File: src/rtl/spike_event_packetizer.sv
// Spike event packetizer: turns rising edges on per-unit spike lines into timestamped
// 3-byte packets, buffered through per-unit slots and a small FIFO onto a byte stream.
module spike_event_packetizer #(
    parameter int NUM_UNITS  = 4,
    parameter int FIFO_DEPTH = 4,
    parameter int TS_WIDTH   = 16
) (
    input  logic                   clk,
    input  logic                   rst_n,
    input  logic [NUM_UNITS-1:0]   spike_detection_array,
    input  logic [2*NUM_UNITS-1:0] event_out_array,
    input  logic                   clear_status,
    output logic [7:0]             out_data,
    output logic                   out_valid,
    input  logic                   out_ready,
    output logic                   overflow,
    output logic [7:0]             drop_count
);

    localparam int PKT_W = 6 + TS_WIDTH;
    localparam int PTR_W = $clog2(FIFO_DEPTH);
    localparam int IDX_W = (NUM_UNITS > 1) ? $clog2(NUM_UNITS) : 1;
    localparam int CNT_W = $clog2(NUM_UNITS + 1);

    typedef enum logic [1:0] {IDLE, B0, B1, B2} state_t;

    logic [TS_WIDTH-1:0]  r_ts;
    logic [NUM_UNITS-1:0] r_spikePrev;
    logic [NUM_UNITS-1:0] r_pending;
    logic [1:0]           r_slotCode [NUM_UNITS];
    logic [TS_WIDTH-1:0]  r_slotTs   [NUM_UNITS];
    logic [PKT_W-1:0]     r_fifoMem  [FIFO_DEPTH];
    logic [PTR_W:0]       r_wrPtr;
    logic [PTR_W:0]       r_rdPtr;
    logic [PKT_W-1:0]     r_hold;
    state_t               r_state;

    logic [NUM_UNITS-1:0] w_rise;
    logic [NUM_UNITS-1:0] w_pushMask;
    logic [NUM_UNITS-1:0] w_drop;
    logic [IDX_W-1:0]     w_pushSel;
    logic                 w_anyPend;
    logic                 w_push;
    logic [PKT_W-1:0]     w_pushPkt;
    logic                 w_fifoFull;
    logic                 w_fifoEmpty;
    logic                 w_pop;
    state_t               w_nextState;
    logic [CNT_W-1:0]     w_dropNum;
    logic [7:0]           w_cntBase;
    logic [8:0]           w_cntSum;

    assign w_rise      = spike_detection_array & ~r_spikePrev;
    assign w_fifoEmpty = (r_wrPtr == r_rdPtr);
    assign w_fifoFull  = (r_wrPtr[PTR_W] != r_rdPtr[PTR_W]) &&
                         (r_wrPtr[PTR_W-1:0] == r_rdPtr[PTR_W-1:0]);

    always_ff @(posedge clk or negedge rst_n) begin
        if (!rst_n) begin
            r_ts        <= '0;
            r_spikePrev <= '0;
        end else begin
            r_ts        <= r_ts + TS_WIDTH'(1);
            r_spikePrev <= spike_detection_array;
        end
    end

    // Fixed priority: the descending scan leaves the lowest pending index selected.
    always_comb begin
        w_pushSel = '0;
        w_anyPend = 1'b0;
        for (int u = NUM_UNITS - 1; u >= 0; u--) begin
            if (r_pending[u]) begin
                w_pushSel = IDX_W'(u);
                w_anyPend = 1'b1;
            end
        end
    end

    assign w_push    = w_anyPend && !w_fifoFull;
    assign w_pushPkt = {4'(w_pushSel), r_slotCode[w_pushSel], r_slotTs[w_pushSel]};

    always_comb begin
        w_pushMask = '0;
        for (int u = 0; u < NUM_UNITS; u++) begin
            w_pushMask[u] = w_push && (w_pushSel == IDX_W'(u));
        end
    end

    // A slot being drained this edge may take a new capture; otherwise a busy slot drops it.
    assign w_drop = w_rise & r_pending & ~w_pushMask;

    always_ff @(posedge clk or negedge rst_n) begin
        if (!rst_n) begin
            r_pending <= '0;
            for (int u = 0; u < NUM_UNITS; u++) begin
                r_slotCode[u] <= '0;
                r_slotTs[u]   <= '0;
            end
        end else begin
            for (int u = 0; u < NUM_UNITS; u++) begin
                if (w_rise[u] && !w_drop[u]) begin
                    r_pending[u]  <= 1'b1;
                    r_slotCode[u] <= event_out_array[2*u +: 2];
                    r_slotTs[u]   <= r_ts;
                end else if (w_pushMask[u]) begin
                    r_pending[u] <= 1'b0;
                end
            end
        end
    end

    always_comb begin
        w_dropNum = '0;
        for (int u = 0; u < NUM_UNITS; u++) begin
            w_dropNum = w_dropNum + CNT_W'(w_drop[u]);
        end
    end

    assign w_cntBase = clear_status ? 8'h00 : drop_count;
    assign w_cntSum  = {1'b0, w_cntBase} + 9'(w_dropNum);

    always_ff @(posedge clk or negedge rst_n) begin
        if (!rst_n) begin
            overflow   <= 1'b0;
            drop_count <= 8'h00;
        end else begin
            overflow   <= (|w_drop) || (overflow && !clear_status);
            drop_count <= (w_cntSum > 9'd255) ? 8'hFF : w_cntSum[7:0];
        end
    end

    always_ff @(posedge clk) begin
        if (w_push) begin
            r_fifoMem[r_wrPtr[PTR_W-1:0]] <= w_pushPkt;
        end
    end

    always_comb begin
        w_nextState = r_state;
        w_pop       = 1'b0;
        unique case (r_state)
            IDLE: begin
                if (!w_fifoEmpty) begin
                    w_pop       = 1'b1;
                    w_nextState = B0;
                end
            end
            B0: if (out_ready) w_nextState = B1;
            B1: if (out_ready) w_nextState = B2;
            B2: begin
                if (out_ready) begin
                    if (!w_fifoEmpty) begin
                        w_pop       = 1'b1;
                        w_nextState = B0;
                    end else begin
                        w_nextState = IDLE;
                    end
                end
            end
        endcase
    end

    always_ff @(posedge clk or negedge rst_n) begin
        if (!rst_n) begin
            r_state <= IDLE;
            r_hold  <= '0;
            r_wrPtr <= '0;
            r_rdPtr <= '0;
        end else begin
            r_state <= w_nextState;
            if (w_pop) begin
                r_hold  <= r_fifoMem[r_rdPtr[PTR_W-1:0]];
                r_rdPtr <= r_rdPtr + (PTR_W + 1)'(1);
            end
            if (w_push) begin
                r_wrPtr <= r_wrPtr + (PTR_W + 1)'(1);
            end
        end
    end

    assign out_valid = (r_state != IDLE);

    always_comb begin
        out_data = 8'h00;
        unique case (r_state)
            IDLE: out_data = 8'h00;
            B0:   out_data = {2'b10, r_hold[TS_WIDTH+1:TS_WIDTH], r_hold[TS_WIDTH+5:TS_WIDTH+2]};
            B1:   out_data = r_hold[15:8];
            B2:   out_data = r_hold[7:0];
        endcase
    end

endmodule

File: config.mk
export PLATFORM = ihp-sg13g2
export DESIGN_NAME = spike_event_packetizer
export DESIGN_NICKNAME = d
export VERILOG_FILES = /design/src/rtl/spike_event_packetizer.sv
export SDC_FILE = /design/constraint.sdc
export NUM_CORES = 1
export LEC_CHECK = 0
export BUFFER_PORTS_ARGS = -buffer_cell sg13g2_buf_2
export CAP_MARGIN = 20
export CORE_MARGIN = 17
export CORE_UTILIZATION = 50
export CTS_CLUSTER_SIZE = 6
export DETAILED_ROUTE_END_ITERATION = 7
export MAX_ROUTING_LAYER = Metal4
export PLACE_DENSITY = 0.69
export SLEW_MARGIN = 10
export SYNTH_ARGS = -nofsm -noshare
export SYNTH_HDL_FRONTEND = slang
export SYNTH_SLANG_ARGS = --single-unit
File: constraint.sdc
create_clock -name clk -period 3.17 [get_ports clk]
set_input_delay 0.1585 -clock clk [delete_from_list [all_inputs] [get_ports clk]]
set_output_delay 0.1585 -clock clk [all_outputs]
set_load 0.05 [all_outputs]
File: ihp-sg13g2_excerpts/config.mk
# Excerpt of ihp-sg13g2/config.mk
# A value set with ?= is a default, which the design's own settings replace.
export DONT_USE_CELLS += \
sg13g2_lgcp_1 \
sg13g2_sighold \
sg13g2_slgcp_1 \
sg13g2_dfrbp_2
export CORE_MARGIN ?= 17.5
export PLACE_DENSITY ?= 0.65
export MIN_ROUTING_LAYER    ?= Metal2
export MAX_ROUTING_LAYER    ?= Metal5
File: ihp-sg13g2_excerpts/tech.lef
# Excerpt of ihp-sg13g2/lef/sg13g2_tech.lef
LAYER Metal2
  TYPE ROUTING ;
  DIRECTION VERTICAL ;
  PITCH 0.48 ;
  WIDTH 0.20 ;
END Metal2
LAYER Metal3
  TYPE ROUTING ;
  DIRECTION HORIZONTAL ;
  PITCH 0.42 ;
  WIDTH 0.20 ;
END Metal3
LAYER Metal4
  TYPE ROUTING ;
  DIRECTION VERTICAL ;
  PITCH 0.48 ;
  WIDTH 0.20 ;
END Metal4
LAYER Metal5
  TYPE ROUTING ;
  DIRECTION HORIZONTAL ;
  PITCH 0.42 ;
  WIDTH 0.20 ;
END Metal5
# Excerpt of ihp-sg13g2/lef/sg13g2_stdcell.lef
SITE CoreSite
  CLASS CORE ;
  SIZE 0.48 BY 3.78 ;
END CoreSite
File: ihp-sg13g2_excerpts/setRC.tcl
# Excerpt of ihp-sg13g2/setRC.tcl
# Resistance in kohm and capacitance in pF, per um of wire. Final timing uses extracted values instead.
set_layer_rc -layer Metal2 -resistance 2.53519E-03 -capacitance 1.69121E-04
set_layer_rc -layer Metal3 -resistance 1.54329E-03 -capacitance 1.82832E-04
set_layer_rc -layer Metal4 -resistance 6.31424E-04 -capacitance 1.66454E-04
set_layer_rc -layer Metal5 -resistance 6.84051E-04 -capacitance 8.57431E-05
set_wire_rc -signal -resistance 2.07259E-03 -capacitance 1.73072E-04
set_wire_rc -clock -resistance 2.48603E-03 -capacitance 1.44812E-04
File: ihp-sg13g2_excerpts/cells.lib
/* Parts of the Liberty data used for synthesis and timing (excerpt, values as in the source). It
   holds, for a selection of cell families, the type with the most instances after synthesis (run
   1). Some cells of the worst setup path after layout (run 1) are included. Some of that path's
   arcs have their delay table, with only the index points near the path's slews and loads. Where
   several tables fit an arc's edges, the slowest sets its delay; tables that set no delay on this
   path are left out. The other tables are samples, cut to their first index points. Everything else
   is left out. */
/* ihp-sg13g2/lib/sg13g2_stdcell_typ_1p20V_25C.lib */
library (sg13g2_stdcell_typ_1p20V_25C) {
  delay_model : table_lookup;
  capacitive_load_unit (1,pf);
  leakage_power_unit : "1pW";
  time_unit : "1ns";
  voltage_unit : "1V";
  input_threshold_pct_fall : 50;
  input_threshold_pct_rise : 50;
  nom_temperature : 25;
  nom_voltage : 1.2;
  output_threshold_pct_fall : 50;
  output_threshold_pct_rise : 50;
  slew_lower_threshold_pct_fall : 20;
  slew_lower_threshold_pct_rise : 20;
  slew_upper_threshold_pct_fall : 80;
  slew_upper_threshold_pct_rise : 80;
  operating_conditions (sg13g2_stdcell_typ_1p20V_25C) {
    process : 1;
    temperature : 25;
    voltage : 1.2;
  }
  lu_table_template (TIMING_DELAY_7x7ds1) {
    variable_1 : input_net_transition;
    variable_2 : total_output_net_capacitance;
  }
  power_lut_template (passive_POWER_7x1ds1) {
    variable_1 : input_transition_time;
  }
  cell (sg13g2_a221oi_1) {
    area : 14.5152;
    pin (Y) {
      direction : "output";
      function : "!((A1*A2)+(B1*B2)+C1)";
      timing () {
        related_pin : "B2";
        timing_sense : negative_unate;
        timing_type : combinational;
        when : "(A1 * !A2 * B1 * !C1)";
        cell_fall (TIMING_DELAY_7x7ds1) {
          index_1 ("0.3294, 0.6408");
          index_2 ("0.001, 0.0234");
          values ( \
            "0.129374, 0.268733", \
            "0.1694, 0.353987" \
          );
        }
      }
    }
    pin (A1) {
      direction : "input";
      capacitance : 0.00296655;
    }
    pin (A2) {
      direction : "input";
      capacitance : 0.00300247;
    }
    pin (B1) {
      direction : "input";
      capacitance : 0.00292453;
    }
    pin (B2) {
      direction : "input";
      capacitance : 0.00302059;
    }
    pin (C1) {
      direction : "input";
      capacitance : 0.0028559;
    }
  }
  cell (sg13g2_and3_1) {
    area : 12.7008;
    pin (X) {
      direction : "output";
      function : "(A*B*C)";
      timing () {
        related_pin : "C";
        timing_sense : positive_unate;
        timing_type : combinational;
        cell_fall (TIMING_DELAY_7x7ds1) {
          index_1 ("0.0966, 0.174");
          index_2 ("0.001, 0.0234");
          values ( \
            "0.107598, 0.167", \
            "0.133672, 0.194448" \
          );
        }
      }
    }
    pin (A) {
      direction : "input";
      capacitance : 0.00253572;
    }
    pin (B) {
      direction : "input";
      capacitance : 0.00251441;
    }
    pin (C) {
      direction : "input";
      capacitance : 0.00252248;
    }
  }
  cell (sg13g2_dfrbpq_1) {
    area : 48.9888;
    cell_leakage_power : 510.516;
    pin (Q) {
      direction : "output";
      function : "IQ";
    }
    pin (CLK) {
      direction : "input";
      capacitance : 0.00276968;
      internal_power () {
        rise_power (passive_POWER_7x1ds1) {
          index_1 ("0.0186, 0.0966");
          values ( \
            "0.0110468, 0.0106605" \
          );
        }
      }
    }
    pin (D) {
      direction : "input";
      capacitance : 0.00141962;
    }
    pin (RESET_B) {
      direction : "input";
      capacitance : 0.00508666;
    }
    ff (IQ,IQN) {
      clear : "RESET_B'";
      clocked_on : "CLK";
      next_state : "D";
    }
  }
  cell (sg13g2_dlygate4sd3_1) {
    area : 16.3296;
    pin (X) {
      direction : "output";
      function : "A";
      timing () {
        related_pin : "A";
        timing_sense : positive_unate;
        timing_type : combinational;
        cell_rise (TIMING_DELAY_7x7ds1) {
          index_1 ("0.0186, 0.0966");
          index_2 ("0.001, 0.0234");
          values ( \
            "0.345051, 0.422955", \
            "0.385669, 0.463611" \
          );
        }
      }
    }
    pin (A) {
      direction : "input";
      capacitance : 0.00150175;
    }
  }
  cell (sg13g2_mux2_1) {
    area : 18.144;
    cell_leakage_power : 246.339;
    pin (X) {
      direction : "output";
      function : "(!S*A0)+(S*A1)";
    }
    pin (A0) {
      direction : "input";
      capacitance : 0.00278055;
    }
    pin (A1) {
      direction : "input";
      capacitance : 0.00288461;
    }
    pin (S) {
      direction : "input";
      capacitance : 0.00505031;
    }
  }
  cell (sg13g2_nand2_1) {
    area : 7.2576;
    cell_leakage_power : 81.2456;
    pin (Y) {
      direction : "output";
      function : "!(A*B)";
    }
    pin (A) {
      direction : "input";
      capacitance : 0.00288593;
    }
    pin (B) {
      direction : "input";
      capacitance : 0.00297812;
    }
  }
  cell (sg13g2_nand3b_1) {
    area : 12.7008;
    pin (Y) {
      direction : "output";
      function : "!(!A_N*B*C)";
      timing () {
        related_pin : "B";
        timing_sense : negative_unate;
        timing_type : combinational;
        cell_fall (TIMING_DELAY_7x7ds1) {
          index_1 ("0.0186, 0.0966");
          index_2 ("0.0234, 0.039");
          values ( \
            "0.19242, 0.285745", \
            "0.225939, 0.319727" \
          );
        }
      }
    }
    pin (A_N) {
      direction : "input";
      capacitance : 0.00222256;
    }
    pin (B) {
      direction : "input";
      capacitance : 0.00297309;
    }
    pin (C) {
      direction : "input";
      capacitance : 0.00298984;
    }
  }
  cell (sg13g2_nor2_1) {
    area : 7.2576;
    cell_leakage_power : 82.9235;
    pin (Y) {
      direction : "output";
      function : "!(A+B)";
    }
    pin (A) {
      direction : "input";
      capacitance : 0.00304068;
    }
    pin (B) {
      direction : "input";
      capacitance : 0.00291906;
    }
  }
  cell (sg13g2_o21ai_1) {
    area : 9.072;
    pin (Y) {
      direction : "output";
      function : "!((A1+A2)*B1)";
      timing () {
        related_pin : "A1";
        timing_sense : negative_unate;
        timing_type : combinational;
        cell_rise (TIMING_DELAY_7x7ds1) {
          index_1 ("0.0186, 0.0966");
          index_2 ("0.001, 0.0234, 0.039");
          values ( \
            "0.0668415, 0.223627, 0.330984", \
            "0.0953483, 0.256032, 0.363672" \
          );
        }
      }
    }
    pin (A1) {
      direction : "input";
      capacitance : 0.00337155;
    }
    pin (A2) {
      direction : "input";
      capacitance : 0.0033406;
    }
    pin (B1) {
      direction : "input";
      capacitance : 0.00320963;
    }
  }
  cell (sg13g2_or3_2) {
    area : 14.5152;
    pin (X) {
      direction : "output";
      function : "(A+B+C)";
      timing () {
        related_pin : "A";
        timing_sense : positive_unate;
        timing_type : combinational;
        cell_fall (TIMING_DELAY_7x7ds1) {
          index_1 ("0.0186, 0.0966, 0.174, 0.3294");
          index_2 ("0.001, 0.0468");
          values ( \
            "0.167108, 0.257825", \
            "0.194383, 0.285691", \
            "0.214708, 0.30635", \
            "0.246853, 0.341083" \
          );
        }
      }
    }
    pin (A) {
      direction : "input";
      capacitance : 0.00258569;
    }
    pin (B) {
      direction : "input";
      capacitance : 0.00252154;
    }
    pin (C) {
      direction : "input";
      capacitance : 0.00239671;
    }
  }
  cell (sg13g2_xnor2_1) {
    area : 14.5152;
    pin (Y) {
      direction : "output";
      function : "!(A^B)";
      timing () {
        related_pin : "A";
        timing_sense : positive_unate;
        timing_type : combinational;
        when : "B";
        cell_fall (TIMING_DELAY_7x7ds1) {
          index_1 ("0.174, 0.3294, 0.6408");
          index_2 ("0.001, 0.0234");
          values ( \
            "0.130174, 0.227612", \
            "0.163839, 0.262362", \
            "0.210486, 0.31224" \
          );
        }
      }
    }
    pin (A) {
      direction : "input";
      capacitance : 0.00562179;
    }
    pin (B) {
      direction : "input";
      capacitance : 0.00508831;
    }
  }
}
## Word level (Yosys, flattened, before mapping)

Memory sizes are Yosys's and may differ from the RTL's. A register that Yosys moved wholly into a read port is not among the register bits.
Index checks and enable logic that the tools add are counted.

- $add $sub $neg: 7
- Order comparisons: 2
- Equality and inequality tests: 13
- Multiplexer cells: 36
- Bitwise operators: 6
- Reductions and logical operators: 28

Operators with widths:

| cell | count |
|---|---|
| 16-bit binary-select mux with 2-bit select | 1 |
| 16-bit two-way mux | 2 |
| 8-bit case mux with 4 select lines | 1 |
| 2-bit two-way mux | 10 |
| 1-bit two-way mux | 17 |
| 16-bit by 1-bit adder with 16-bit output (second input constant) | 1 |
| 8-bit two-way mux | 2 |
| 4-bit AND | 3 |
| 1-bit logical AND | 11 |
| 2-bit nonzero test | 5 |
| 8-bit by 3-bit adder with 9-bit output | 1 |
| 9-bit by 8-bit greater-than comparator with 1-bit output (second input constant) | 1 |
| 2-bit == test (second input constant) | 4 |
| 2-bit inequality test (second input constant) | 4 |
| 4-bit NOT | 2 |
| 2-bit case mux with 4 select lines | 1 |
| 1-bit zero test | 7 |
| 3-bit by 1-bit adder with 3-bit output (second input constant) | 2 |
| 2-bit binary-select mux with 2-bit select | 1 |
| 2-bit by 1-bit == test with 1-bit output (second input constant) | 2 |
| 2-bit zero test | 2 |
| 4-bit AND reduction | 1 |
| 4-bit OR reduction | 1 |
| 2-bit by 1-bit adder with 3-bit output | 1 |
| 9 further kinds | 9 |

- Bits in registers: 135
- RAM bits: 80
- Bits of input ports: 16
- Output and inout bits: 18
- Word-level logic and storage cells: 113
- Memories kept: 1

Memories:

| memory | depth | bits a word | rd ports | clocked after Yosys merged registers in | write ports | RTL line | RTL |
|---|---|---|---|---|---|---|---|
| r_fifoMem | 4 | 20 | 1 | 1 | 1 | 32 | `logic [PKT_W-1:0] r_fifoMem [FIFO_DEPTH];` |

## Longest topological paths before layout

Gate-level depths: netlist (run 1).

- Depth after elaboration: 14
- Mapped depth: 13
- Gate-level depth less buffers: 8

## Least setup slack after synthesis (run 1)

Ideal clock, no wire load.

- Path type: register to register
- Start: register r_pending[1]
- End: register drop_count[5]
- Setup time: 0.132 ns
- Arrival: 1.495 ns
- Required time: 3.038 ns
- Path slack: 1.543 ns
- Cell stages (with the launch flop): 14
- Path buffers: 5
- Period minus slack after synthesis: 1.627 ns
- Path through: dfrbpq_1 > buf_2 > nand3b_1 > buf_1 > xnor2_1 > and3_1 > o21ai_1 > buf_1 > a221oi_1 > or3_2 > buf_8 > o21ai_1 > buf_4 > nand4_1

- Cells in the longest elaborated chain, start to end: 12
- Elaborated cells on any way between the ends: 22
- Those cells by class: add/sub: 4; order compare: 1; eq/ne: 3; mux: 5; bitwise: 3; reduce/logical: 6

Ends and longest elaborated chain:

| item | RTL line | RTL |
|---|---|---|
| start: declaration | 29 | `logic [NUM_UNITS-1:0] r_pending;` |
| start signal: assignment | 95 | `r_pending <= '0;` |
| start signal: indexed assignment | 103 | `r_pending[u] <= 1'b1;` |
| start signal: indexed assignment | 107 | `r_pending[u] <= 1'b0;` |
| 2-bit two-way mux / 1-bit two-way mux (equally long branches) (2 in a row) | 73 | `if (r_pending[u]) begin` |
| 2-bit by 1-bit == test with 1-bit output, or another cell as far along | 86 | `w_pushMask[u] = w_push && (w_pushSel == IDX_W'(u));` |
| 1-bit logical AND | 86 |  |
| 4-bit NOT | 91 | `assign w_drop = w_rise & r_pending & ~w_pushMask;` |
| 4-bit AND (*) | 91 |  |
| 1-bit by 1-bit adder with 2-bit output | 116 | `w_dropNum = w_dropNum + CNT_W'(w_drop[u]);` |
| 2-bit by 1-bit adder with 3-bit output | 116 |  |
| 3-bit by 1-bit adder with 3-bit output (*) | 116 |  |
| 8-bit by 3-bit adder with 9-bit output (*) | 121 | `assign w_cntSum = {1'b0, w_cntBase} + 9'(w_dropNum);` |
| 9-bit by 8-bit greater-than comparator with 1-bit output | 129 | `drop_count <= (w_cntSum > 9'd255) ? 8'hFF : w_cntSum[7:0];` |
| 8-bit two-way mux (*) | 129 |  |
| end signal: assignment | 129 |  |
| end: declaration | 17 | `output logic [7:0] drop_count` |

Every way passes the cells marked *; elsewhere a longest branch is shown, timed or not.
A chain may end at the register's enable or synchronous reset.

## Final worst setup path (run 1)

- Start: input port spike_detection_array[1]
- End: register drop_count[5]

- Cells in the longest elaborated chain, start to end: 9

Ends and longest elaborated chain:

| item | RTL line | RTL |
|---|---|---|
| start: declaration | 10 | `input logic [NUM_UNITS-1:0] spike_detection_array,` |
| 4-bit AND (*) | 53 | `assign w_rise = spike_detection_array & ~r_spikePrev;` |
| 4-bit AND (*) (2 in a row) | 91 |  |
| 1-bit by 1-bit adder with 2-bit output (*) | 116 |  |
| 2-bit by 1-bit adder with 3-bit output (*) | 116 |  |
| 3-bit by 1-bit adder with 3-bit output (*) | 116 |  |
| 8-bit by 3-bit adder with 9-bit output (*) | 121 |  |
| 9-bit by 8-bit greater-than comparator with 1-bit output | 129 |  |
| 8-bit two-way mux (*) | 129 |  |

Marked as above.

## Cells and area after synthesis (run 1), for the excerpt's cell types

Cells by type:

| library cell | count | total area (um^2) |
|---|---|---|
| dfrbpq_1 | 213 | 10434.6 |
| mux2_1 | 89 | 1614.8 |
| nor2_1 | 69 | 500.8 |
| nand2_1 | 68 | 493.5 |
| o21ai_1 | 53 | 480.8 |
| a221oi_1 | 22 | 319.3 |
| xnor2_1 | 20 | 290.3 |
| and3_1 | 4 | 50.8 |
| nand3b_1 | 2 | 25.4 |
| or3_2 | 1 | 14.5 |
| other types (23) | 309 | 3386.6 |
| all cells | 850 | 17611.5 |

## Cell delays on the worst setup path of the routed design (run 1)

Loads are pin plus wire capacitance. Wire resistance can move a delay away from a plain table lookup.

- Path type: input to register
- Arrival at the input port: 0.1585 ns

Arc by arc:

| library cell | pins | transitions | input wire delay (ns) | input transition (ns) | fanout | load (pF) | arc delay (ns) |
|---|---|---|---|---|---|---|---|
| dlygate4sd3_1 | A to X | rise to rise | 0.0000 | 0.0000 | 1 | 0.0075 | 0.3578 |
| buf_2 | A to X | rise to rise | 0.0001 | 0.0502 | 3 | 0.0124 | 0.0888 |
| nand3b_1 | B to Y | rise to fall | 0.0000 | 0.0369 | 7 | 0.0298 | 0.2387 |
| xnor2_1 | A to Y | fall to fall | 0.0001 | 0.2638 | 2 | 0.0103 | 0.1902 |
| and3_1 | C to X | fall to fall | 0.0000 | 0.1014 | 1 | 0.0058 | 0.1219 |
| o21ai_1 | A1 to Y | fall to rise | 0.0001 | 0.0310 | 7 | 0.0317 | 0.2859 |
| a221oi_1 | B2 to Y | rise to fall | 0.0004 | 0.3350 | 1 | 0.0053 | 0.1572 |
| or3_2 | A to X | fall to fall | 0.0001 | 0.1089 | 8 | 0.0352 | 0.2651 |
| o21ai_1 | A1 to Y | fall to rise | 0.0008 | 0.0938 | 6 | 0.0274 | 0.2820 |
| nand4_1 | A to Y | rise to fall | 0.0002 | 0.2946 | 1 | 0.0022 | 0.1341 |

- Arrival: 2.2819 ns
- Required time: 3.3206 ns
- Path slack: 1.0387 ns

==> results of run 1 <==
## synth_stat cells, types with 8 or more instances
cell type	count	area, µm²
a21oi_1	67	608
a221oi_1	22	319
a22oi_1	24	260
and2_1	8	72.6
buf_1	60	435
buf_2	11	99.8
dfrbpq_1	213	10400
inv_1	36	196
mux2_1	89	1610
mux4_1	20	762
nand2_1	68	494
nand2b_1	8	72.6
nand3_1	17	154
nor2_1	69	501
nor2b_1	8	72.6
o21ai_1	53	481
xnor2_1	20	290
xor2_1	10	145
## cells by family (layout without fill, tap and decap cells)
logic type | after synthesis | after routing | synth area share, %
flops | 213 | 213 | 59.2
other cells | 1 | 80 | 0.0412
xor+xnor | 30 | 30 | 2.47
buf+inv | 113 | 196 | 4.90
simple gates | 211 | 211 | 9.85
compound gates | 173 | 173 | 9.99
mux | 109 | 109 | 13.5
## final cells by class
type | instances | area share, %
inverter | 36 | 0.958
multi-input combinational | 523 | 30.8
tie | 80 | 2.84
timing repair buffer | 110 | 4.37
sequential | 213 | 51.0
clock buffer | 50 | 10.0
## power by group
part	switching [µW]	internal, µW
Clock	866	2050
Combinational	1350	1100
Sequential	278	4780
## worst max-delay path: cells and delay by family
kind | cells | cell delay (ns)
simple gates | 4 | 0.76
compound gates | 3 | 0.73
buf+inv | 2 | 0.45
xor+xnor | 1 | 0.19
## flip-flops by register name, indices dropped and copies added (netlist names)
signal       cells
overflow         1
r_fifoMem       80
drop_count       8
r_slotCode       8
r_pending        4
r_ts            16
r_state          2
r_rdPtr          3
r_spikePrev      4
r_hold          20
r_slotTs        64
r_wrPtr          3
## through the flow
stage                     hold WS, ns  cells  util (%)
after global placement          0.261    958      52.9
after floorplan                 0.191    929         -
after CTS                      0.0220   1012      59.0
after global routing           0.0139   1012      59.0
after detailed placement        0.260    958      52.9
final                          0.0495   1012      59.0
## cell usage in the layout, fill, tap and decap left out
cell | synthesis | routed
a21o_1 | 6 | 6
a21oi_1 | 67 | 67
a21oi_2 | 1 | 1
a221oi_1 | 22 | 22
a22oi_1 | 24 | 24
and2_1 | 8 | 8
and3_1 | 4 | 4
and4_1 | 2 | 2
buf_1 | 60 | 73
buf_16 | 0 | 40
buf_2 | 11 | 33
buf_8 | 5 | 10
dfrbpq_1 | 213 | 213
dlygate4sd3_1 | 0 | 4
inv_1 | 36 | 36
mux2_1 | 89 | 89
mux4_1 | 20 | 20
nand2_1 | 68 | 68
nand2b_1 | 8 | 8
nand3_1 | 17 | 17
nand3b_1 | 2 | 2
nand4_1 | 5 | 5
nor2_1 | 69 | 69
nor2_2 | 1 | 1
nor2b_1 | 8 | 8
nor3_1 | 4 | 4
nor4_1 | 5 | 5
o21ai_1 | 53 | 53
or2_1 | 7 | 7
or3_2 | 1 | 1
or4_1 | 2 | 2
tiehi | 1 | 80
xnor2_1 | 20 | 20
xor2_1 | 10 | 10
## routing by layer
metal | vias to the layer above | part of all wire (%) | global-route usage [%]
Metal2 | 2864 | 53 | 17.3
Metal5 | - | 0 | -
Metal3 | 51 | 46 | 12.1
Metal4 | 0 | 1.0 | 0
Metal1 | 3397 | - | -
## path summary, 6_finish.rpt
path,start,endpoint,slack (ns),depth (start not counted)
worst max-delay path,spike_detection_array[1],drop_count[5],1.04,10
worst min-delay path,event_out_array[0],r_slotCode[6],0.05,2
worst max register to register,r_pending[1],drop_count[5],1.09,8
worst min register to register,r_fifoMem[3][4],r_fifoMem[3][4],0.28,2
max in group asynchronous,rst_n,r_slotTs[33],2.05,5
min in group asynchronous,rst_n,r_hold[19],0.13,1
==> impl_metrics.ini, run 1 <==
[sta]
setup_viol = 0
worst_slack_ns = 1.04
drv_slew = 0
setup_tns_ns = 0
clock.fmax_mhz = 469
min_period_over_period_pct = 67.2
final_hold_viol_count = 0
rsz0062_at_grt = no
max_slew.worst_pin.slew_ns = 0.445
period_needed_ns = 2.13
max-slew-margin-rel_pct = 82.2
drv_fanout = 0
clock_skew_ns = 0.00809

[cts]
path_clk_slew_ns = 0.02
cts_resized = 0
cts_buffers = 45
htree_levels = 3
clockBufferDepth = 3
cts_tree = done
cts_root_buf = buf_8
clkLatencyLatePin_ns = 0.30
ctsHoldBuffers = 4
numClockSinks = 213
cts_setup_buffers = 0

[drt]
wl_per_cell_um = 26.0
drt_iter0_markers = 235
routed_wl_um = 26300
dr_wl_metal3_um = 12000
first_pass_iters = 4
vias = 6312
dr_wl_metal4_um = 274
wl_metal2_um = 14000
final_antenna_net_count = 0
drc = 0
viasPerCell = 6.24

[floorplan]
tap_cells = 0
io_pins = 34
core_area_um2 = 34700
start_util_pct = 50.8
die_area_um2 = 49100
rows = 49
die-height_um = 222
die_w_um = 222

[outcome]
status = complete, no violations

[worst_setup_path]
cp.required_ns = 3.32
cp_slowest_cell = dlygate4sd3_1
cp_common_cell = o21ai_1
end_kind = flip-flop
cpPeakStageDelay_ns = 0.36
path_cells = dlygate4sd3_1 > buf_2 > nand3b_1 > xnor2_1 > and3_1 > o21ai_1 > a221oi_1 > or3_2 > o21ai_1 > nand4_1
crit_type = input port to flip-flop
critPathMaxFanout = 8
crit_arrival_ns = 2.28
startpoint_type = input port

[synthesis]
yosysUniqueCellTypes = 33
synth_cells = 850
yosysSeqAreaShare_pct = 59.2
yosys_warnings = 1
ys_ff_latch = 213
dominantRegCellSynth = dfrbpq_1
syn-cell-area_um2 = 17600
synth.avg_cell_area_um2 = 20.7

[grt]
grt_usage_pct = 10.0
grt_pass1_wl_um = 42600
antenna_found_initial = 0
grt.overflow.total = 0
grt_start_max_net_pins = 9
grt_pass1_vias = 6858

[pwr]
powerDensity_nw_per_um2 = 509
peakVddDrop_v = 0.00494
power_uw = 10400
p_leak_uw = 1.04

[placed_design]
placed_area_um2 = 18300
pre_cts_ws_ns = 1.14
hpwl_um = 19600
place.gp.congestion = 0.581
portBuffers = 33

[layout]
n_antenna_cell = 0
fillers = 1679
drive_gt1_share_pct = 8.50
layout.nets = 1025
final_area_um2 = 20500
synthToLayoutAreaGrowth_pct = 16.2
multiInputGateArea_um2 = 6310
seqCellArea_um2 = 10400

[job]
cap_violations = 0

[worst_hold_path]
hold_class = input port to flip-flop
Power figures use the tool's default switching activity.
==> run 2: changes to the inputs <==
--- a/config.mk
+++ b/config.mk
@@ -5,6 +5,7 @@
 export SDC_FILE = /design/constraint.sdc
 export NUM_CORES = 1
 export LEC_CHECK = 0
+export ABC_AREA = 1
 export BUFFER_PORTS_ARGS = -buffer_cell sg13g2_buf_2
 export CAP_MARGIN = 20
 export CORE_MARGIN = 17
@@ -12,7 +13,7 @@
 export CTS_CLUSTER_SIZE = 6
 export DETAILED_ROUTE_END_ITERATION = 7
 export MAX_ROUTING_LAYER = Metal4
-export PLACE_DENSITY = 0.69
+export PLACE_DENSITY = 0.7
 export SLEW_MARGIN = 10
 export SYNTH_ARGS = -nofsm -noshare
 export SYNTH_HDL_FRONTEND = slang
==> constraint.sdc (replaced) <==
create_clock -name clk -period 2.05 [get_ports clk]
set_input_delay 0.1025 -clock clk [delete_from_list [all_inputs] [get_ports clk]]
set_output_delay 0.1025 -clock clk [all_outputs]
set_load 0.05 [all_outputs]
==> impl_metrics.ini, run 2 <==
[worst_setup_path]
startpoint_type = flip-flop
cp-startpoint = r_rdPtr[2]
crit_type = flip-flop to flip-flop
rr_worst_depth = 15
crit_path_end = drop_count[6]
critPathMaxFanout = 4
crit_arrival_ns = 2.08
end_kind = flip-flop
cpPeakStageDelay_ns = 0.20
r2r-start = r_rdPtr[2]
r2r-end = drop_count[6]
cp_slowest_cell = dfrbpq_1
cp.required_ns = 2.23
reg2reg_slack_ns = 0.16
path_cells = xor2_1 > nor2b_2 > nand3_1 > inv_1 > nand3_1 > inv_1 > a21oi_2 > xnor2_1 > nor2b_2 > nor2b_2 > nor3_2 > nand3_1 > buf_4 > nor3_1 > nor2b_1

[cts]
clkLatencyLatePin_ns = 0.30
cts_root_buf = buf_8
htree_levels = 3
clockBufferDepth = 3
numClockSinks = 213
cts_buffers = 45
path_clk_slew_ns = 0.02
cts_tree = done

[synthesis]
synth.avg_cell_area_um2 = 18.5
dominantRegCellSynth = dfrbpq_1
synth_area_leader_cell = dfrbpq_1
yosysUniqueCellTypes = 28
yosys_warnings = 1
yosysSeqAreaShare_pct = 61.0
syn-cell-area_um2 = 17100
synth_top_area_share_pct = 61.0
synthTopCellsByArea = dfrbpq_1 (61%), nand2_1 (8.4%), mux2_1 (6.6%)
synth.most_common_cell = dfrbpq_1
synth_cells = 923
ys_ff_latch = 213
yosys-top-cells-count = dfrbpq_1 (213), nand2_1 (199), o21ai_1 (116), inv_1 (67), mux2_1 (62)

[placed_design]
pre_cts_ws_ns = -0.0711
placed_area_um2 = 18300
hpwl_um = 21200
place.gp.congestion = 0.588
portBuffers = 33

[grt]
grt_start_max_net_pins = 9
grt.overflow.total = 0
grt_pass1_wl_um = 46100
grt_pass1_vias = 7088
antenna_found_initial = 0
grt_usage_pct = 11.2

[floorplan]
rows = 48
die_w_um = 219
tap_cells = 0
die_area_um2 = 47900
die-height_um = 219
io_pins = 34
core_area_um2 = 33400
start_util_pct = 51.2

[layout]
final_area_um2 = 20600
layout.nets = 1159
mostFrequentLayoutCell = dfrbpq_1
final_cell_mix = dfrbpq_1 (212), nand2_1 (198), o21ai_1 (116)
final_util_pct = 61.7
synthToLayoutAreaGrowth_pct = 20.5
n_antenna_cell = 0
largest_register_ffs = 80
drive_gt1_share_pct = 9.95

[drt]
dr_wl_metal4_um = 442
drt_iter0_markers = 305
final_antenna_net_count = 0
wl_metal2_um = 15400
viasPerCell = 5.96
wl_per_cell_um = 25.2
drc = 0
routed_wl_um = 28800
first_pass_iters = 4
dr_wl_metal3_um = 13000
vias = 6825

[pwr]
p_leak_uw = 0.948
power_uw = 15100
powerDensity_nw_per_um2 = 731
peakVddDrop_v = 0.0114

[sta]
drv_fanout = 0
max_slew.worst_pin.slew_ns = 0.369
period_needed_ns = 1.89
drv_slew = 0
worst_slack_ns = 0.158
clock_skew_ns = 0.00828
rsz0062_at_grt = no
setup_viol = 0
max-slew-margin-rel_pct = 85.3
min_period_over_period_pct = 92.3
clock.fmax_mhz = 528
final_hold_viol_count = 0

[outcome]
status = complete, no violations

[worst_hold_path]
hold_class = input port to flip-flop

[job]
cap_violations = 0
-- run 2: cell types whose count changed after synthesis, sizes merged, moves of 16 or more --
| cell | previous run | this run |
|---|---|---|
| nand2 | 68 | 201 |
| o21ai | 53 | 116 |
| nor2 | 70 | 22 |
| inv | 36 | 67 |
| buf | 77 | 49 |
| mux2 | 89 | 62 |
| a221oi | 22 | 0 |
| mux4 | 20 | 0 |
| a21oi | 68 | 49 |
| a21o | 6 | 22 |
-- run 2: critical path, delay by kind of cell, from the launching register on --
family          cells  cell delay [ns]
compound gates      1             0.04
xor+xnor            2             0.30
simple gates        9             1.00
buf+inv             3             0.24
flops               1             0.20
-- run 2: cell families (layout without fill, tap and decap cells) --
group / after synthesis / after routing / share of synthesized area [%]
AOI/OAI and AO/OA: 214 / 214 / 12.2
xor gates and xnor gates: 28 / 28 / 2.38
buffers and inverters: 116 / 260 / 4.49
DFF: 213 / 213 / 61.0
muxes: 62 / 62 / 6.58
other: 1 / 80 / 0.0424
and+or+nand+nor: 289 / 289 / 13.4
-- run 2: where the power goes --
part	total [µW]	internal [µW]	switching (µW)
Combinational	3350	1300	2050
Sequential	7210	6910	302
Clock	4520	3170	1350
Total	15100	11400	3700
-- run 2: what timing repair did --
action,in CTS,in global routing
endpoints found under the setup margin,6,10
pin swaps,1,7
setup buffers,1,5
resized for setup,0,6
endpoints found under the hold margin,12,0
hold buffers,12,0
-- run 2: through the flow --
step	TNS [ns]	instances	hold slack, ns
final	0	1146	0.0271
after detailed placement	-0.355	1078	0.202
after CTS	0	1141	0.0179
after global routing	0	1146	0.0219
after floorplan	0	1002	0.135
after global placement	0	1078	0.198
-- run 2: layout make-up --
| cell class | count | area [µm²] |
|---|---|---|
| Fill cell | 1635 | 12800 |
| Timing Repair Buffer | 143 | 1260 |
| Tie cell | 80 | 581 |
| Clock buffer | 50 | 2050 |
| Multi-Input combinational cell | 593 | 5930 |
| Sequential cell | 213 | 10400 |
| Inverter | 67 | 365 |
-- run 2: worst min-delay path by stage --
stage / from / to / slack (ns) / cells past startpoint
4_1_cts: out_ready / r_state[1] / 0.02 / 3
3_3_place_gp: spike_detection_array[0] / r_spikePrev[0] / 0.20 / 1
3_5_place_dp: spike_detection_array[1] / r_spikePrev[1] / 0.20 / 1
6_report: out_ready / r_state[1] / 0.03 / 3
5_1_grt: out_ready / r_state[1] / 0.02 / 3
2_1_floorplan: spike_detection_array[0] / r_spikePrev[0] / 0.13 / 0
-- run 2: metal layers --
metal   track usage, %  vias to the layer above  share of wire, %
Metal1               -                     3640                 -
Metal2            19.8                     3101                53
Metal3            13.3                       84                45
Metal4               0                        0               1.5
Metal5               -                        -                 0
==> run 3: changes to the inputs <==
--- a/config.mk
+++ b/config.mk
@@ -9,11 +9,11 @@
 export BUFFER_PORTS_ARGS = -buffer_cell sg13g2_buf_2
 export CAP_MARGIN = 20
 export CORE_MARGIN = 17
-export CORE_UTILIZATION = 50
+export CORE_UTILIZATION = 30
 export CTS_CLUSTER_SIZE = 6
 export DETAILED_ROUTE_END_ITERATION = 7
 export MAX_ROUTING_LAYER = Metal4
-export PLACE_DENSITY = 0.7
+export PLACE_DENSITY = 0.55
 export SLEW_MARGIN = 10
 export SYNTH_ARGS = -nofsm -noshare
 export SYNTH_HDL_FRONTEND = slang
==> impl_metrics.ini, run 3 (synthesis results as in run 2) <==
[placed_design]
portBuffers = 33
hpwl_um = 22800
placed_area_um2 = 18300
pre_cts_ws_ns = 0.0226
place.gp.congestion = 0.569

[drt]
routed_wl_um = 30400
final_antenna_net_count = 0
viasPerCell = 5.91
wl_per_cell_um = 26.4
drt_iter0_markers = 200
first_pass_iters = 4
drc = 0
vias = 6805

[worst_setup_path]
critPathMaxFanout = 7
crit_type = flip-flop to flip-flop
path_buf_inv = 0
end_kind = flip-flop
cp_slowest_cell = dfrbpq_2
cp_top_family = simple AND/OR/NAND/NOR gates
cpPeakStageDelay_ns = 0.22
crit_arrival_ns = 2.08
cp_common_cell = nand3_1
cp.required_ns = 2.24
path_cells = xnor2_1 > nand3_1 > nand2_1 > nand2_2 > nor2b_2 > nand3_1 > nand3_1 > a21oi_2 > nor2b_2 > nor2b_2 > nor3_2 > nand3_1 > nor3_1 > nor2b_1
startpoint_type = flip-flop

[layout]
final_util_pct = 37.0
synthToLayoutAreaGrowth_pct = 20.7
final_cell_mix = dfrbpq_1 (212), nand2_1 (198), o21ai_1 (116)
layout.nets = 1164
mostFrequentLayoutCell = dfrbpq_1
drive_gt1_share_pct = 9.56
largest_register_ffs = 80
final_area_um2 = 20600
n_antenna_cell = 0

[floorplan]
die_w_um = 273
die-height_um = 273
die_area_um2 = 74400
rows = 62
io_pins = 34
tap_cells = 0
start_util_pct = 30.7
core_area_um2 = 55800

[sta]
final_hold_viol_count = 0
worst_slack_ns = 0.159
setup_viol = 0
clock.fmax_mhz = 529
max-slew-margin-rel_pct = 84.6
setup_tns_ns = 0
rsz0062_at_grt = no
whs_ns = 0.0653
period_needed_ns = 1.89
clock_skew_ns = 0.00751
drv_fanout = 0
drv_slew = 0
max_slew.worst_pin.slew_ns = 0.386
min_period_over_period_pct = 92.2

[cts]
path_clk_slew_ns = 0.02
clockBufferDepth = 3
cts_tree = done
htree_levels = 3
clkLatencyLatePin_ns = 0.30
cts_root_buf = buf_8
cts_buffers = 45
numClockSinks = 213

[grt]
grt_usage_pct = 7.53
antenna_found_initial = 0
grt.overflow.total = 0
busiest_layer = Metal2
grt_pass1_wl_um = 47700
metal4_usage_pct = 0
grt_pass1_vias = 7438
grt_start_max_net_pins = 9
use_metal2_pct = 11.7
use_metal3_pct = 10.2

[job]
cap_violations = 0

[pwr]
p_leak_uw = 2.32
peakVddDrop_v = 0.0139
powerDensity_nw_per_um2 = 735

[outcome]
status = complete, no violations

[worst_hold_path]
hold_class = input port to async pin
==> run 3: changes by cell type in the layout (fill, tap and decap cells not counted) <==
| cell | before | now |
|---|---|---|
| buf_8 | 11 | 10 |
| buf_2 | 45 | 43 |
| dlygate4sd3_1 | 12 | 13 |
| nor3_1 | 2 | 3 |
| buf_1 | 83 | 89 |
| a21oi_2 | 4 | 3 |
| nor3_2 | 3 | 2 |
| buf_4 | 2 | 3 |
| a21oi_1 | 45 | 46 |
==> run 3: what timing repair did <==
action	CTS	global route
setup endpoints to repair	0	8
hold buffers	13	0
gates resized for setup	0	4
setup buffers	0	6
hold endpoints to repair	13	0
==> run 3: worst paths after layout <==
kind | cells after the start | slack, ns | startpoint | end
min in group clk | 3 | 0.09 | clear_status | overflow
setup reg to reg | 14 | 0.16 | r_rdPtr[0] | drop_count[6]
hold reg to reg | 1 | 0.28 | r_ts[0] | r_ts[1]
setup / recovery | 14 | 0.16 | r_rdPtr[0] | drop_count[6]
hold / removal | 1 | 0.07 | rst_n | r_spikePrev[3]
max in group asynchronous | 4 | 1.34 | rst_n | r_ts[0]
==> run 3: through the flow <==
| stage | cells | power (µW) |
|---|---|---|
| 5_1_grt | 1151 | 15800 |
| 6_report | 1151 | 15200 |
| 4_1_cts | 1146 | 15200 |
| 3_3_place_gp | 1083 | 10600 |
| 2_1_floorplan | 1002 | 9530 |
| 3_5_place_dp | 1083 | 10600 |
==> run 3: report_power, final <==
part	switching, µW	total, µW	internal, µW
sequential	293	7200	6910
combinational	2100	3400	1310
clock	1380	4560	3170
==> run 3: layer usage <==
layer	up-vias	part of all wire [%]	routed length [µm]
Metal2	3112	49	14800
Metal4	0	0.64	195
Metal1	3655	-	-
Metal3	38	51	15400
Metal5	-	0	0
==> run 3: cell type report <==
cell class | count | area, µm²
Fill cell | 3486 | 35200
Sequential cell | 213 | 10400
Multi-Input combinational cell | 593 | 5920
Clock buffer | 50 | 2050
Timing Repair Buffer | 148 | 1290
Tie cell | 80 | 581
Inverter | 67 | 365
==> run 3: worst reg2reg max path, stage by stage (launching register included) <==
cell      delay, ns
dfrbpq_2       0.22
xnor2_1        0.13
nand3_1        0.21
nand2_1        0.08
nand2_2        0.07
nor2b_2        0.09
nand3_1        0.15
nand3_1        0.10
a21oi_2        0.08
nor2b_2        0.06
nor2b_2        0.06
nor3_2         0.14
nand3_1        0.19
nor3_1         0.13
nor2b_1        0.05
